[src/rtl/fifo_arb_pkg.sv]
// Shared types and default sizing for the FIFO write-port arbiter.
// Holds the arbiter FSM state encoding and the default parameter values.
package fifo_arb_pkg;

    typedef enum logic {
        IDLE  = 1'b0,
        GRANT = 1'b1
    } arb_state_t;

    localparam int DEF_NUM_REQ    = 4;
    localparam int DEF_DATA_WIDTH = 4;
    localparam int DEF_BURST_LEN  = 4;

endpackage

[src/rtl/rr_priority_picker.sv]
// Combinational round-robin picker: first unmasked request at or after start.
// Ports: req/mask (NUM_REQ), start (ID_WIDTH) -> found, index (ID_WIDTH).
module rr_priority_picker #(
    parameter int NUM_REQ  = 4,
    parameter int ID_WIDTH = $clog2(NUM_REQ)
) (
    input  logic [NUM_REQ-1:0]  req,
    input  logic [ID_WIDTH-1:0] start,
    input  logic [NUM_REQ-1:0]  mask,
    output logic                found,
    output logic [ID_WIDTH-1:0] index
);

    logic [NUM_REQ-1:0] eligible;

    assign eligible = req & ~mask;

    // Scan offsets from farthest to nearest so the nearest hit wins.
    always_comb begin
        logic [ID_WIDTH-1:0] idx;
        idx   = '0;
        found = 1'b0;
        index = '0;
        for (int k = NUM_REQ - 1; k >= 0; k--) begin
            idx = ID_WIDTH'((int'(start) + k) % NUM_REQ);
            if (eligible[idx]) begin
                found = 1'b1;
                index = idx;
            end
        end
    end

endmodule

[src/rtl/fifo_write_arbiter.sv]
// Round-robin arbiter sharing one fifo_buffer write port among NUM_REQ
// producers, granting bursts of up to BURST_LEN beats and honouring full.
// Ports: clk, reset (async, high); req_valid/req_data/req_ready per
// producer; full from the FIFO; wr_en/wr_data to the FIFO; grant_id, busy.
module fifo_write_arbiter
    import fifo_arb_pkg::*;
#(
    parameter int NUM_REQ    = DEF_NUM_REQ,
    parameter int DATA_WIDTH = DEF_DATA_WIDTH,
    parameter int BURST_LEN  = DEF_BURST_LEN,
    parameter int ID_WIDTH   = $clog2(NUM_REQ)
) (
    input  logic                          clk,
    input  logic                          reset,
    input  logic [NUM_REQ-1:0]            req_valid,
    input  logic [NUM_REQ*DATA_WIDTH-1:0] req_data,
    output logic [NUM_REQ-1:0]            req_ready,
    input  logic                          full,
    output logic                          wr_en,
    output logic [DATA_WIDTH-1:0]         wr_data,
    output logic [ID_WIDTH-1:0]           grant_id,
    output logic                          busy
);

    localparam int CNT_WIDTH = $clog2(BURST_LEN + 1);

    arb_state_t          state;
    arb_state_t          state_nxt;
    logic [ID_WIDTH-1:0] rr_ptr;
    logic [ID_WIDTH-1:0] rr_ptr_nxt;
    logic [ID_WIDTH-1:0] grant_nxt;
    logic [CNT_WIDTH-1:0] beat_cnt;
    logic [CNT_WIDTH-1:0] beat_cnt_nxt;

    logic                g_valid;
    logic                transfer;
    logic                rel_burst;
    logic                rel_drop;
    logic [ID_WIDTH-1:0] ptr_inc;
    logic [NUM_REQ-1:0]  g_onehot;
    logic [NUM_REQ-1:0]  pick_mask;
    logic [ID_WIDTH-1:0] pick_start;
    logic                pick_found;
    logic [ID_WIDTH-1:0] pick_idx;

    assign g_valid   = req_valid[grant_id];
    assign transfer  = (state == GRANT) && g_valid && !full;
    assign rel_burst = transfer &&
                       (beat_cnt == CNT_WIDTH'(BURST_LEN - 1));
    assign rel_drop  = (state == GRANT) && !g_valid;

    // Explicit wrap keeps rr_ptr legal when NUM_REQ is not a power of 2.
    assign ptr_inc = (grant_id == ID_WIDTH'(NUM_REQ - 1)) ?
                     '0 : grant_id + 1'b1;

    assign g_onehot = NUM_REQ'(1) << grant_id;

    // A finished burst only steps aside if someone else is waiting;
    // otherwise the same producer is re-picked for the next burst.
    assign pick_mask = (rel_burst && |(req_valid & ~g_onehot)) ?
                       g_onehot : '0;

    // While granted the picker only matters on release, which uses g+1.
    assign pick_start = (state == GRANT) ? ptr_inc : rr_ptr;

    rr_priority_picker #(
        .NUM_REQ  (NUM_REQ),
        .ID_WIDTH (ID_WIDTH)
    ) u_picker (
        .req   (req_valid),
        .start (pick_start),
        .mask  (pick_mask),
        .found (pick_found),
        .index (pick_idx)
    );

    always_ff @(posedge clk or posedge reset) begin
        if (reset) begin
            state    <= IDLE;
            rr_ptr   <= '0;
            beat_cnt <= '0;
            grant_id <= '0;
        end else begin
            state    <= state_nxt;
            rr_ptr   <= rr_ptr_nxt;
            beat_cnt <= beat_cnt_nxt;
            grant_id <= grant_nxt;
        end
    end

    always_comb begin
        state_nxt    = state;
        rr_ptr_nxt   = rr_ptr;
        beat_cnt_nxt = beat_cnt;
        grant_nxt    = grant_id;
        unique case (state)
            IDLE: begin
                beat_cnt_nxt = '0;
                if (pick_found) begin
                    state_nxt = GRANT;
                    grant_nxt = pick_idx;
                end
            end
            GRANT: begin
                if (rel_burst || rel_drop) begin
                    rr_ptr_nxt = ptr_inc;
                    beat_cnt_nxt = '0;
                    if (pick_found) begin
                        grant_nxt = pick_idx;
                    end else begin
                        state_nxt = IDLE;
                    end
                end else if (transfer) begin
                    beat_cnt_nxt = beat_cnt + 1'b1;
                end
            end
        endcase
    end

    always_comb begin
        req_ready = '0;
        wr_en     = 1'b0;
        wr_data   = '0;
        busy      = 1'b0;
        if (state == GRANT) begin
            busy                = 1'b1;
            req_ready[grant_id] = !full;
            wr_en               = g_valid && !full;
            wr_data = req_data[int'(grant_id)*DATA_WIDTH +: DATA_WIDTH];
        end
    end

endmodule
[config.mk]
export PLATFORM = asap7
export DESIGN_NAME = fifo_write_arbiter
export DESIGN_NICKNAME = d
export VERILOG_FILES = /design/src/rtl/fifo_arb_pkg.sv /design/src/rtl/rr_priority_picker.sv /design/src/rtl/fifo_write_arbiter.sv
export SDC_FILE = /design/constraint.sdc
export NUM_CORES = 1
export LEC_CHECK = 0
export BUFFER_PORTS_ARGS = -buffer_cell BUFx2_ASAP7_75t_R
export CORE_UTILIZATION = 40
export CORNER = WC
export CTS_CLUSTER_DIAMETER = 10
export CTS_CLUSTER_SIZE = 40
export DETAILED_ROUTE_END_ITERATION = 8
export PLACE_DENSITY = 0.67
export SYNTH_ARGS = -nofsm -noshare
export SYNTH_HDL_FRONTEND = slang
export SYNTH_SLANG_ARGS = --single-unit
[constraint.sdc]
# times in ps, capacitances in fF
create_clock -name clk -period 550 [get_ports clk]
set_clock_uncertainty 10 [all_clocks]
set_input_delay 55 -clock clk [delete_from_list [all_inputs] [get_ports clk]]
set_output_delay 55 -clock clk [all_outputs]
set_load 2 [all_outputs]
== Yosys cells after proc, flatten, opt, wreduce, memory -nomap -nowiden ==
Cells that the tools add are included.
Operators by class
  $add $sub $neg: 5
  order comparisons: 6
  eq/ne operators: 4
  shifts and indexed selects: 2
  muxes and demuxes: 36
  bitwise logic cells: 6
  reduce and logical (&&, ||, !) cells: 12
Operator list (number)
  $mux 2: 8
  $shiftx 16x5->4: 1
  $lt 2x3->1 const B: 5
  $mux 1: 14
  $and 4x4->4: 3
  $mux 4: 3
  $bmux 1 s2: 5
  $not 4->4: 2
  $logic_and 1x1->1: 7
  $mux 3: 2
  $pmux 3 s2: 1
  $add 2x1->2 const B: 2
  $add 2x2->2 const B: 2
  $pmux 2 s2: 1
  $reduce_or 4->1: 1
  $shl 1x2->4 const A: 1
  $add 3x1->3 const B: 1
  $eq 3x2->1 const B: 1
  $ne 3x1->1 const B: 1
  $demux 1 s2: 1
  $eq 2x2->1 const B: 1
  $ge 2x1->1 const B: 1
  $logic_not 1->1: 2
  $ne 2x1->1 const B: 1
  4 further kinds: 4
Storage, ports and cells
  register bits: 8
  output and inout bits: 12

== Depth between registers and ports, before layout ==
Gate-level depths: netlist of the first run.
  word-level depth: 18
  gate-level depth with buffers: 9
  mapped depth without buffers: 7

== Cells and area by module ==
From an unflattened synthesis of the first run, not the netlist that was laid out.
Second synthesis, totals
  cells, all modules: 128
  area total of the unflattened synthesis: 13.997 um^2
Modules (own cells, without submodules)
  fifo_write_arbiter: instances 1, cells an instance 101, area an instance 11.620 um^2, sequential area each 3.033 um^2
  rr_priority_picker: instances 1, cells an instance 27, area an instance 2.377 um^2, sequential area each 0.000 um^2

== Worst setup path before layout of the first run ==
OpenSTA, ideal clock, no wires.
  path kind: reg-to-reg
  start: register grant_id[0]
  end: register grant_id[1]
  library setup time: 34.0 ps
  data arrival time: 443.6 ps
  slack: 62.4 ps
  cell stages (with the launch flop): 9
  buffers on the path: 2
  cells stage by stage: DFFASRHQNx1 BUFx6f BUFx12f OA211x2 OR5x1 OA211x2 AO31x2 NAND2x1 OA21x2
On the way
  word-level cells in the longest chain between the ends: 18
Ends and longest elaborated chain
  start: declaration: line fifo_write_arbiter.sv:21  | output logic [ID_WIDTH-1:0] grant_id,
  start signal: assignment: line fifo_write_arbiter.sv:87  | grant_id <= grant_nxt;
  parallel branches: the longest is 18 deep, another holds $add 2x1->2
Several ways; the timed one is not identified. The select of a mux whose other input is x is not followed.
A chain may end at the register's enable or synchronous reset.

== Worst setup path in the final report of the first run ==
Same ends and word-level chain as after synthesis.

==> impl_metrics.json, run 1 <==
{
  "status": "finished, final reports clean",
  "yosysSeqAreaShare_pct": 17.9,
  "vdd_drop_max_v": 0.00323,
  "area_growth_pct": 22.2,
  "relSlewSlack_pct": 61.7,
  "cts_buffer_depth": 2,
  "grt_first_pass_wirelength_um": 583,
  "ctsResizeCount": 0,
  "initial_core_util_pct": 42.2,
  "wl_um": 345,
  "max_freq_mhz": 1930,
  "yosysTopAreaCellShare_pct": 17.9,
  "overflow": 0,
  "hp-class": "in2async",
  "drc": 0,
  "r2r_start": "grant_id[0]$_DFFE_PP0P_",
  "tightestPinTransition_ps": 122,
  "cp-start-kind": "flip-flop",
  "maxCapViolCount": 0,
  "netlist_area_sq_um": 17.0,
  "clkLatencyLatePin_ps": 55,
  "grt_max_degree": 26,
  "root_buffer": "BUFx2",
  "gp_congestion": 0.482,
  "async_reset_ff_share_pct": 100,
  "tritoncts": "built",
  "num_vias": 1430,
  "grt_usage_pct": 6.45,
  "design.die.area_sq_um": 72.5,
  "rows": 23,
  "worstPathCellList": "BUFx6f -> OR5x1 -> NAND3x1 -> OR2x2 -> OA31x2 -> OA222x2 -> AND3x1 -> OA21x2",
  "synth_area_leaders": "DFFASRHQNx1, NAND2x1, AND2x2, AO21x1, OA31x2",
  "holdWs_ps": 10.2,
  "netSwitchingPower_uw": 106,
  "hold_violations": 0,
  "synth_cell_types": 33,
  "ys_warn_count": 1,
  "drv_slew": 0,
  "leakage_uw": 0.202,
  "crit_arrival_ps": 536,
  "postCtsSetupRepairBufs": 0,
  "cts_buffers": 3,
  "yosys.area.top_type": "DFFASRHQNx1",
  "ant_nets": 0,
  "timing.final.crit_share_pct": 94.2,
  "worstPathMaxFanout": 25,
  "finalSetupViolCount": 0,
  "rsz0062_at_grt": "no",
  "switching_share_pct": 45.7,
  "power_frac_comb_pct": 83.2,
  "p_per_area_mw_per_mm2": 11200,
  "hpwl_um": 293,
  "grt_pass1_vias": 1433,
  "setup.worst_path.class": "reg2reg",
  "diodes": 0,
  "cpMaxStageDelayCell": "DFFASRHQNx1",
  "die_w_um": 8.51,
  "die_h_um": 8.51,
  "worstPathRequired_ps": 568,
  "syn_inst": 149,
  "io_buffers": 34,
  "htreeDepth": 1,
  "crit_path_start": "grant_id[0]$_DFFE_PP0P_",
  "synth_common_cells": "NAND2x1, AND2x2, AO21x1, INVx1, BUFx2",
  "synth_most_common_cell": "NAND2x1",
  "p_int_uw": 126,
  "core_sq_um": 40.2,
  "drt_iter0_markers": 20,
  "fin_nets": 213,
  "seq_power_share_pct": 13.1,
  "drt-pass1-iter-count": 4,
  "path_clk_slew_ps": 23,
  "drive_gt1_share_pct": 47.9,
  "io_pins": 35,
  "synthFlopType": "DFFASRHQNx1",
  "ys_seq_elements": 8,
  "crit_path_end_kind": "flip-flop",
  "pwr-share-clk_pct": 3.8,
  "synth_area_per_cell_sq_um": 0.114,
  "period_needed_ps": 518,
  "tns_ps": 0,
  "avgViaCountPerCell": 6.11,
  "dpl.cell_count": 231,
  "avgRoutedWirePerCell_um": 1.47,
  "regArea_sq_um": 3.03,
  "fill_cells": 236,
  "multi_input_area_sq_um": 12.0,
  "holdBufCountCts": 0,
  "layout.cells.non_filler": 234,
  "clock-sinks": 8,
  "max_stage_delay_ps": 93
}
power by group through the flow:
| stage | clock, uW | combinational (uW) | sequential [uW] |
|---|---|---|---|
| floorplan | 0 | 177 | 27.5 |
| global placement | 0 | 193 | 30.7 |
| detailed placement | 0 | 195 | 30.4 |
| CTS | 8.85 | 195 | 30.3 |
| global route | 9.30 | 204 | 30.9 |
| finish | 8.74 | 194 | 30.5 |
layer usage:
metal	up-vias	global-route usage, %	wire length [um]
M7	-	0	0
M6	0	0	0
M5	0	3.13	19
M4	24	1.97	25
M3	67	13.9	178
M2	741	12.4	121
M1	598	-	-
sequential cells by signal, indices dropped and copies added (netlist names):
name      flops
beat_cnt      3
grant_id      2
rr_ptr        2
state         1
metrics by stage:
stage | setup WS, ps | utilization [%] | total power [uW] | area, sq um
after floorplan | 62.4 | - | 205 | 17.3
after detailed placement | 34.3 | 51.0 | 225 | 20.5
after global placement | 38.8 | 51.0 | 224 | 20.5
after global routing | 21.3 | 51.5 | 244 | 20.7
after CTS | 34.2 | 51.5 | 234 | 20.7
final | 32.1 | 51.5 | 233 | 20.7
final cells by class:
type                    count  area share (%)
multi-input cells         113            58.1
flip-flops and latches      8            14.6
repair buffers             42            15.1
inverters                  14            2.95
tie cells                   8            1.69
clock buffers               3            1.05
well taps                  46            6.47
placed cells by master (no fill, tap or decap), drive strengths merged:
| master | n |
|---|---|
| XOR2 | 1 |
| OA31 | 4 |
| NAND3 | 1 |
| NOR3 | 1 |
| NOR2 | 3 |
| AND2 | 14 |
| OR2 | 6 |
| OAI21 | 4 |
| OA33 | 1 |
| AO32 | 1 |
| OA211 | 7 |
| TIEHI | 8 |
| AND4 | 2 |
| BUF | 45 |
| AO31 | 2 |
| OAI22 | 2 |
| DFFASRHQN | 8 |
| AOI21 | 2 |
| OR5 | 3 |
| XNOR2 | 1 |
| INV | 14 |
| NAND2 | 15 |
| OA21 | 7 |
| OR4 | 4 |
| AO21 | 14 |
| AND3 | 8 |
| OR3 | 8 |
| OA222 | 1 |
| AOI211 | 1 |
path summary, 6_finish.rpt:
check / end / slack [ps] / cells past startpoint
min in group clk: beat_cnt[0]$_DFFE_PP0P_ / 30 / 3
min reg2reg: rr_ptr[0]$_DFFE_PP0P_ / 92 / 1
min: grant_id[1]$_DFFE_PP0P_ / 10 / 2
max reg2reg: grant_id[1]$_DFFE_PP0P_ / 32 / 8
max: grant_id[1]$_DFFE_PP0P_ / 32 / 8
max in group asynchronous: state$_DFF_PP0_ / 493 / 2
critical path, delay by kind of cell (launching register included):
| kind | cells | cell delay, ps |
|---|---|---|
| AND/OR/NAND/NOR | 4 | 210 |
| AO/OA/AOI/OAI | 3 | 126 |
| flip-flops | 1 | 93 |
| buffers and inverters | 1 | 47 |
cells by family after synthesis:
family,count (synthesis),share of synthesized area (%)
xor+xnor,2,1.89
buf+inv,27,10.9
simple gates,65,35.5
compound gates,46,33.6
other cells,1,0.258
flops,8,17.9
Power figures use the tool's default switching activity.
==> inputs of run 2 (changes only) <==
--- a/config.mk
+++ b/config.mk
@@ -6,6 +6,7 @@
 export NUM_CORES = 1
 export LEC_CHECK = 0
 export BUFFER_PORTS_ARGS = -buffer_cell BUFx2_ASAP7_75t_R
+export CORE_MARGIN = 0.75
 export CORE_UTILIZATION = 40
 export CORNER = WC
 export CTS_CLUSTER_DIAMETER = 10
==> impl_metrics.json, run 2 (same netlist as run 1, synthesis figures left out) <==
{
  "grt_pass1_vias": 1426,
  "top_usage_layer": "M3",
  "grt_use_m3_pct": 15.3,
  "drt_iter0_markers": 16,
  "p_int_uw": 126,
  "num_vias": 1479,
  "design.die.area_sq_um": 64.2,
  "root_buffer": "BUFx2",
  "finalSetupViolCount": 0,
  "rows": 23,
  "die_h_um": 8.01,
  "worst-path-buf-inv": 1,
  "period_needed_ps": 514,
  "worstPathRequired_ps": 591,
  "switching_share_pct": 46.0,
  "dpl_cell_area_sq_um": 20.4,
  "p_per_area_mw_per_mm2": 11300,
  "use_m4_pct": 1.51,
  "fin_nets": 210,
  "layout_commonest_cell": "BUFx2",
  "worstPathCellList": "BUFx6f -> OR5x1 -> NAND3x1 -> NOR3x1 -> AO32x1 -> OA33x2 -> AND4x1 -> OA21x2",
  "initial_core_util_pct": 42.2,
  "seq_power_share_pct": 12.7,
  "cp-start-kind": "flip-flop",
  "avgViaCountPerCell": 6.40,
  "max_stage_delay_ps": 95,
  "power_frac_comb_pct": 83.6,
  "hp-class": "in2async",
  "cts_buffers": 3,
  "crit_path_end_kind": "flip-flop",
  "worst-path-stages": 8,
  "ctsResizeCount": 0,
  "gp_congestion": 0.503,
  "status": "finished, final reports clean",
  "grt_first_pass_wirelength_um": 564,
  "diodes": 0,
  "layout_common_cells": "BUFx2, NAND2x1, INVx1, AND2x2, AO21x1",
  "worstPathMaxFanout": 25,
  "clock-sinks": 8,
  "regArea_sq_um": 3.03,
  "rsz0062_at_grt": "no",
  "tns_ps": 0,
  "stdcell_area_sq_um": 20.6,
  "tritoncts": "built",
  "max_freq_mhz": 1940,
  "htreeDepth": 1,
  "hold_violations": 0,
  "netSwitchingPower_uw": 107,
  "power_uw": 233,
  "pwr-share-clk_pct": 3.7,
  "grt_max_degree": 26,
  "crit_family": "simple AND/OR/NAND/NOR gates",
  "path_clk_slew_ps": 23,
  "ff2ff_setup_slack_ps": 36,
  "core_sq_um": 40.2,
  "regMostFlops": "beat_cnt",
  "tightestPinTransition_ps": 123,
  "crit_path_start": "grant_id[0]$_DFFE_PP0P_",
  "holdBufCountCts": 0,
  "use_m2_pct": 12.1,
  "io_pins": 35,
  "largest_reg_flops": 3,
  "drc": 0,
  "crit_arrival_ps": 555,
  "r2r_start": "grant_id[0]$_DFFE_PP0P_",
  "rr_worst_depth": 8,
  "vdd_drop_max_v": 0.00274,
  "largest_registers": "beat_cnt x3, grant_id x2, rr_ptr x2",
  "wl_um": 349,
  "cpMaxStageDelayCell": "DFFASRHQNx1",
  "postCtsSetupRepairBufs": 0,
  "area_growth_pct": 21.3,
  "setup.worst_path.class": "reg2reg",
  "timing.final.crit_share_pct": 93.5,
  "grt_usage_pct": 6.51,
  "cts_buffer_depth": 2,
  "drive_gt1_share_pct": 47.0,
  "hpwl_um": 294,
  "overflow": 0,
  "die_w_um": 8.01,
  "r2r-end": "grant_id[0]$_DFFE_PP0P_",
  "ant_nets": 0,
  "drv_slew": 0,
  "drt-pass1-iter-count": 2,
  "multi_input_area_sq_um": 12.0,
  "io_buffers": 34,
  "endpoint": "grant_id[0]$_DFFE_PP0P_",
  "maxCapViolCount": 0,
  "relSlewSlack_pct": 61.5,
  "clkLatencyLatePin_ps": 54,
  "leakage_uw": 0.200,
  "avgRoutedWirePerCell_um": 1.51,
  "fill_cells": 225
}
-- run 2: cell count changes in the layout (fill, tap and decap cells not counted), sizes merged --
| cell | previous run | this run |
|---|---|---|
| BUF | 45 | 42 |
-- run 2: final cells by class --
cell class	count	share of cell area (%)
Clock buffer	3	1.06
Inverter	14	2.97
Multi-Input combinational cell	113	58.5
Sequential cell	8	14.7
Tap cell	46	6.52
Tie cell	8	1.70
Timing Repair Buffer	39	14.5
-- run 2: worst min-delay path by stage --
stage,start,endpoint,slack [ps],depth (start not counted)
after floorplan,reset,beat_cnt[0]$_DFFE_PP0P_,43,1
after global placement,reset,rr_ptr[0]$_DFFE_PP0P_,76,2
after detailed placement,reset,rr_ptr[1]$_DFFE_PP0P_,76,2
after CTS,reset,beat_cnt[1]$_DFFE_PP0P_,11,2
after global routing,reset,rr_ptr[1]$_DFFE_PP0P_,13,2
final,reset,rr_ptr[1]$_DFFE_PP0P_,10,2
-- run 2: routing by layer --
layer | wire length, um | up-vias | part of all wire, %
M1 | - | 592 | -
M4 | 21 | 22 | 6.0
M5 | 15 | 0 | 4.3
M3 | 186 | 79 | 53
M7 | 0 | - | 0
M2 | 125 | 786 | 36
M6 | 0 | 0 | 0
-- run 2: metrics by stage --
stage	worst slack [ps]	hold slack [ps]	util (%)	cells
global route	24.9	13.5	51.2	231
finish	35.6	9.56	51.2	231
detailed placement	39.8	76.3	50.6	228
CTS	38.7	11.0	51.2	231
floorplan	62.4	43.0	-	156
global placement	45.8	75.8	50.6	228
-- run 2: power groups by stage --
stage / Sequential (uW) / Combinational (uW) / Clock (uW)
final: 29.6 / 195 / 8.72
after global routing: 30.0 / 205 / 9.30
after CTS: 29.5 / 196 / 8.72
after detailed placement: 29.4 / 196 / 0
after global placement: 29.6 / 193 / 0
after floorplan: 27.5 / 177 / 0
==> inputs of run 3 (changes only) <==
--- a/config.mk
+++ b/config.mk
@@ -6,6 +6,7 @@
 export NUM_CORES = 1
 export LEC_CHECK = 0
 export BUFFER_PORTS_ARGS = -buffer_cell BUFx2_ASAP7_75t_R
+export CORE_ASPECT_RATIO = 0.9
 export CORE_MARGIN = 0.75
 export CORE_UTILIZATION = 40
 export CORNER = WC
==> impl_metrics.json, run 3 (same netlist as run 1, synthesis figures left out) <==
{
  "largest_registers": "beat_cnt x3, grant_id x2, rr_ptr x2",
  "vdd_drop_max_v": 0.00300,
  "drt-pass1-iter-count": 2,
  "clkLatencyLatePin_ps": 54,
  "drc": 0,
  "ant_nets": 0,
  "layout_common_cells": "BUFx2, NAND2x1, INVx1, AND2x2, AO21x1",
  "htreeDepth": 1,
  "area_growth_pct": 21.0,
  "cts_buffers": 3,
  "status": "finished, final reports clean",
  "largest_reg_flops": 3,
  "gp_congestion": 0.548,
  "period_needed_ps": 519,
  "io_pins": 35,
  "rows": 22,
  "overflow": 0,
  "hp-class": "in2async",
  "timing.final.crit_share_pct": 94.4,
  "regArea_sq_um": 3.03,
  "r2r-end": "grant_id[0]$_DFFE_PP0P_",
  "grt_max_degree": 26,
  "leakage_uw": 0.199,
  "io_buffers": 34,
  "drive_gt1_share_pct": 47.3,
  "drt_iter0_markers": 47,
  "setup.worst_path.class": "reg2reg",
  "tritoncts": "built",
  "multi_input_area_sq_um": 12.0,
  "pwr-share-clk_pct": 3.6,
  "finalSetupViolCount": 0,
  "clock-sinks": 8,
  "crit_path_end_kind": "flip-flop",
  "ff2ff_setup_slack_ps": 31,
  "maxCapViolCount": 0,
  "worstPathRequired_ps": 589,
  "p_per_area_mw_per_mm2": 11300,
  "avgViaCountPerCell": 6.52,
  "tightestPinTransition_ps": 139,
  "path_clk_slew_ps": 22,
  "netSwitchingPower_uw": 107,
  "rr_worst_depth": 7,
  "power_frac_comb_pct": 83.1,
  "rsz0062_at_grt": "no",
  "hpwl_um": 297,
  "seq_power_share_pct": 13.3,
  "cts_buffer_depth": 2,
  "r2r_start": "state$_DFF_PP0_",
  "die_h_um": 7.68,
  "die_w_um": 8.37,
  "fin_nets": 211,
  "avgRoutedWirePerCell_um": 1.53,
  "fill_cells": 233,
  "hold_violations": 0,
  "crit_arrival_ps": 558,
  "holdBufCountCts": 0,
  "diodes": 0,
  "root_buffer": "BUFx2",
  "dpl_worst_slack_ps": 36.0,
  "core_sq_um": 40.7,
  "switching_share_pct": 46.0,
  "relSlewSlack_pct": 56.6,
  "layout_commonest_cell": "BUFx2",
  "initial_core_util_pct": 41.7,
  "regMostFlops": "beat_cnt",
  "power_uw": 232,
  "p_int_uw": 125,
  "drv_slew": 0,
  "postCtsSetupRepairBufs": 0,
  "num_vias": 1499,
  "ctsResizeCount": 0,
  "worstPathMaxFanout": 10,
  "max_freq_mhz": 1930,
  "cp-start-kind": "flip-flop",
  "grt_first_pass_wirelength_um": 597,
  "design.die.area_sq_um": 64.2,
  "grt_pass1_vias": 1439,
  "wl_um": 353,
  "crit_path_start": "state$_DFF_PP0_",
  "grt_usage_pct": 7.03,
  "fin_ws_ps": 30.9,
  "tns_ps": 0
}
-- run 3: cell types whose count changed in the layout (fill, tap and decap cells not counted), sizes merged --
| cell | change |
|---|---|
| BUF | +1 |
-- run 3: cell type report --
type | count | share of cell area [%]
clock buffer | 3 | 1.06
inverter | 14 | 2.98
multi-input combinational | 113 | 58.6
sequential | 8 | 14.8
tap | 44 | 6.25
tie | 8 | 1.70
timing repair buffer | 40 | 14.6
-- run 3: power by group through the flow --
stage	clock network [uW]	registers [uW]	logic, uW
2_1_floorplan	0	27.5	177
3_3_place_gp	0	31.1	191
3_5_place_dp	0	30.8	193
4_1_cts	8.55	30.8	193
5_1_grt	8.96	31.8	203
6_report	8.41	31.0	193
-- run 3: worst max-delay path by stage --
stage	to	depth (start not counted)
4_1_cts	grant_id[0]$_DFFE_PP0P_	7
2_1_floorplan	grant_id[1]$_DFFE_PP0P_	8
3_3_place_gp	grant_id[0]$_DFFE_PP0P_	8
5_1_grt	grant_id[0]$_DFFE_PP0P_	7
6_report	grant_id[0]$_DFFE_PP0P_	7
3_5_place_dp	grant_id[0]$_DFFE_PP0P_	7
-- run 3: layer usage --
layer	track usage, %	vias up	wire length (um)
M5	2.00	0	13
M3	14.9	84	179
M7	0	-	0
M1	-	594	-
M2	15.7	797	138
M6	0	0	0
M4	1.32	24	21
-- run 3: per-stage QoR --
stage	cell area (sq um)	instances	util, %	hold slack (ps)
after floorplan	17.3	156	-	43.0
after CTS	20.5	230	50.4	10.8
after global placement	20.3	227	49.9	74.6
final	20.5	230	50.4	9.33
after detailed placement	20.3	227	49.9	75.3
after global routing	20.5	230	50.4	13.6
-- run 3: critical path, stage by stage (launching register included) --
cell	delay (ps)
DFFASRHQNx1	143
NAND2x1	69
NAND2x1	58
AND2x2	55
AO21x1	40
OR4x2	73
AND4x1	28
OA21x2	35
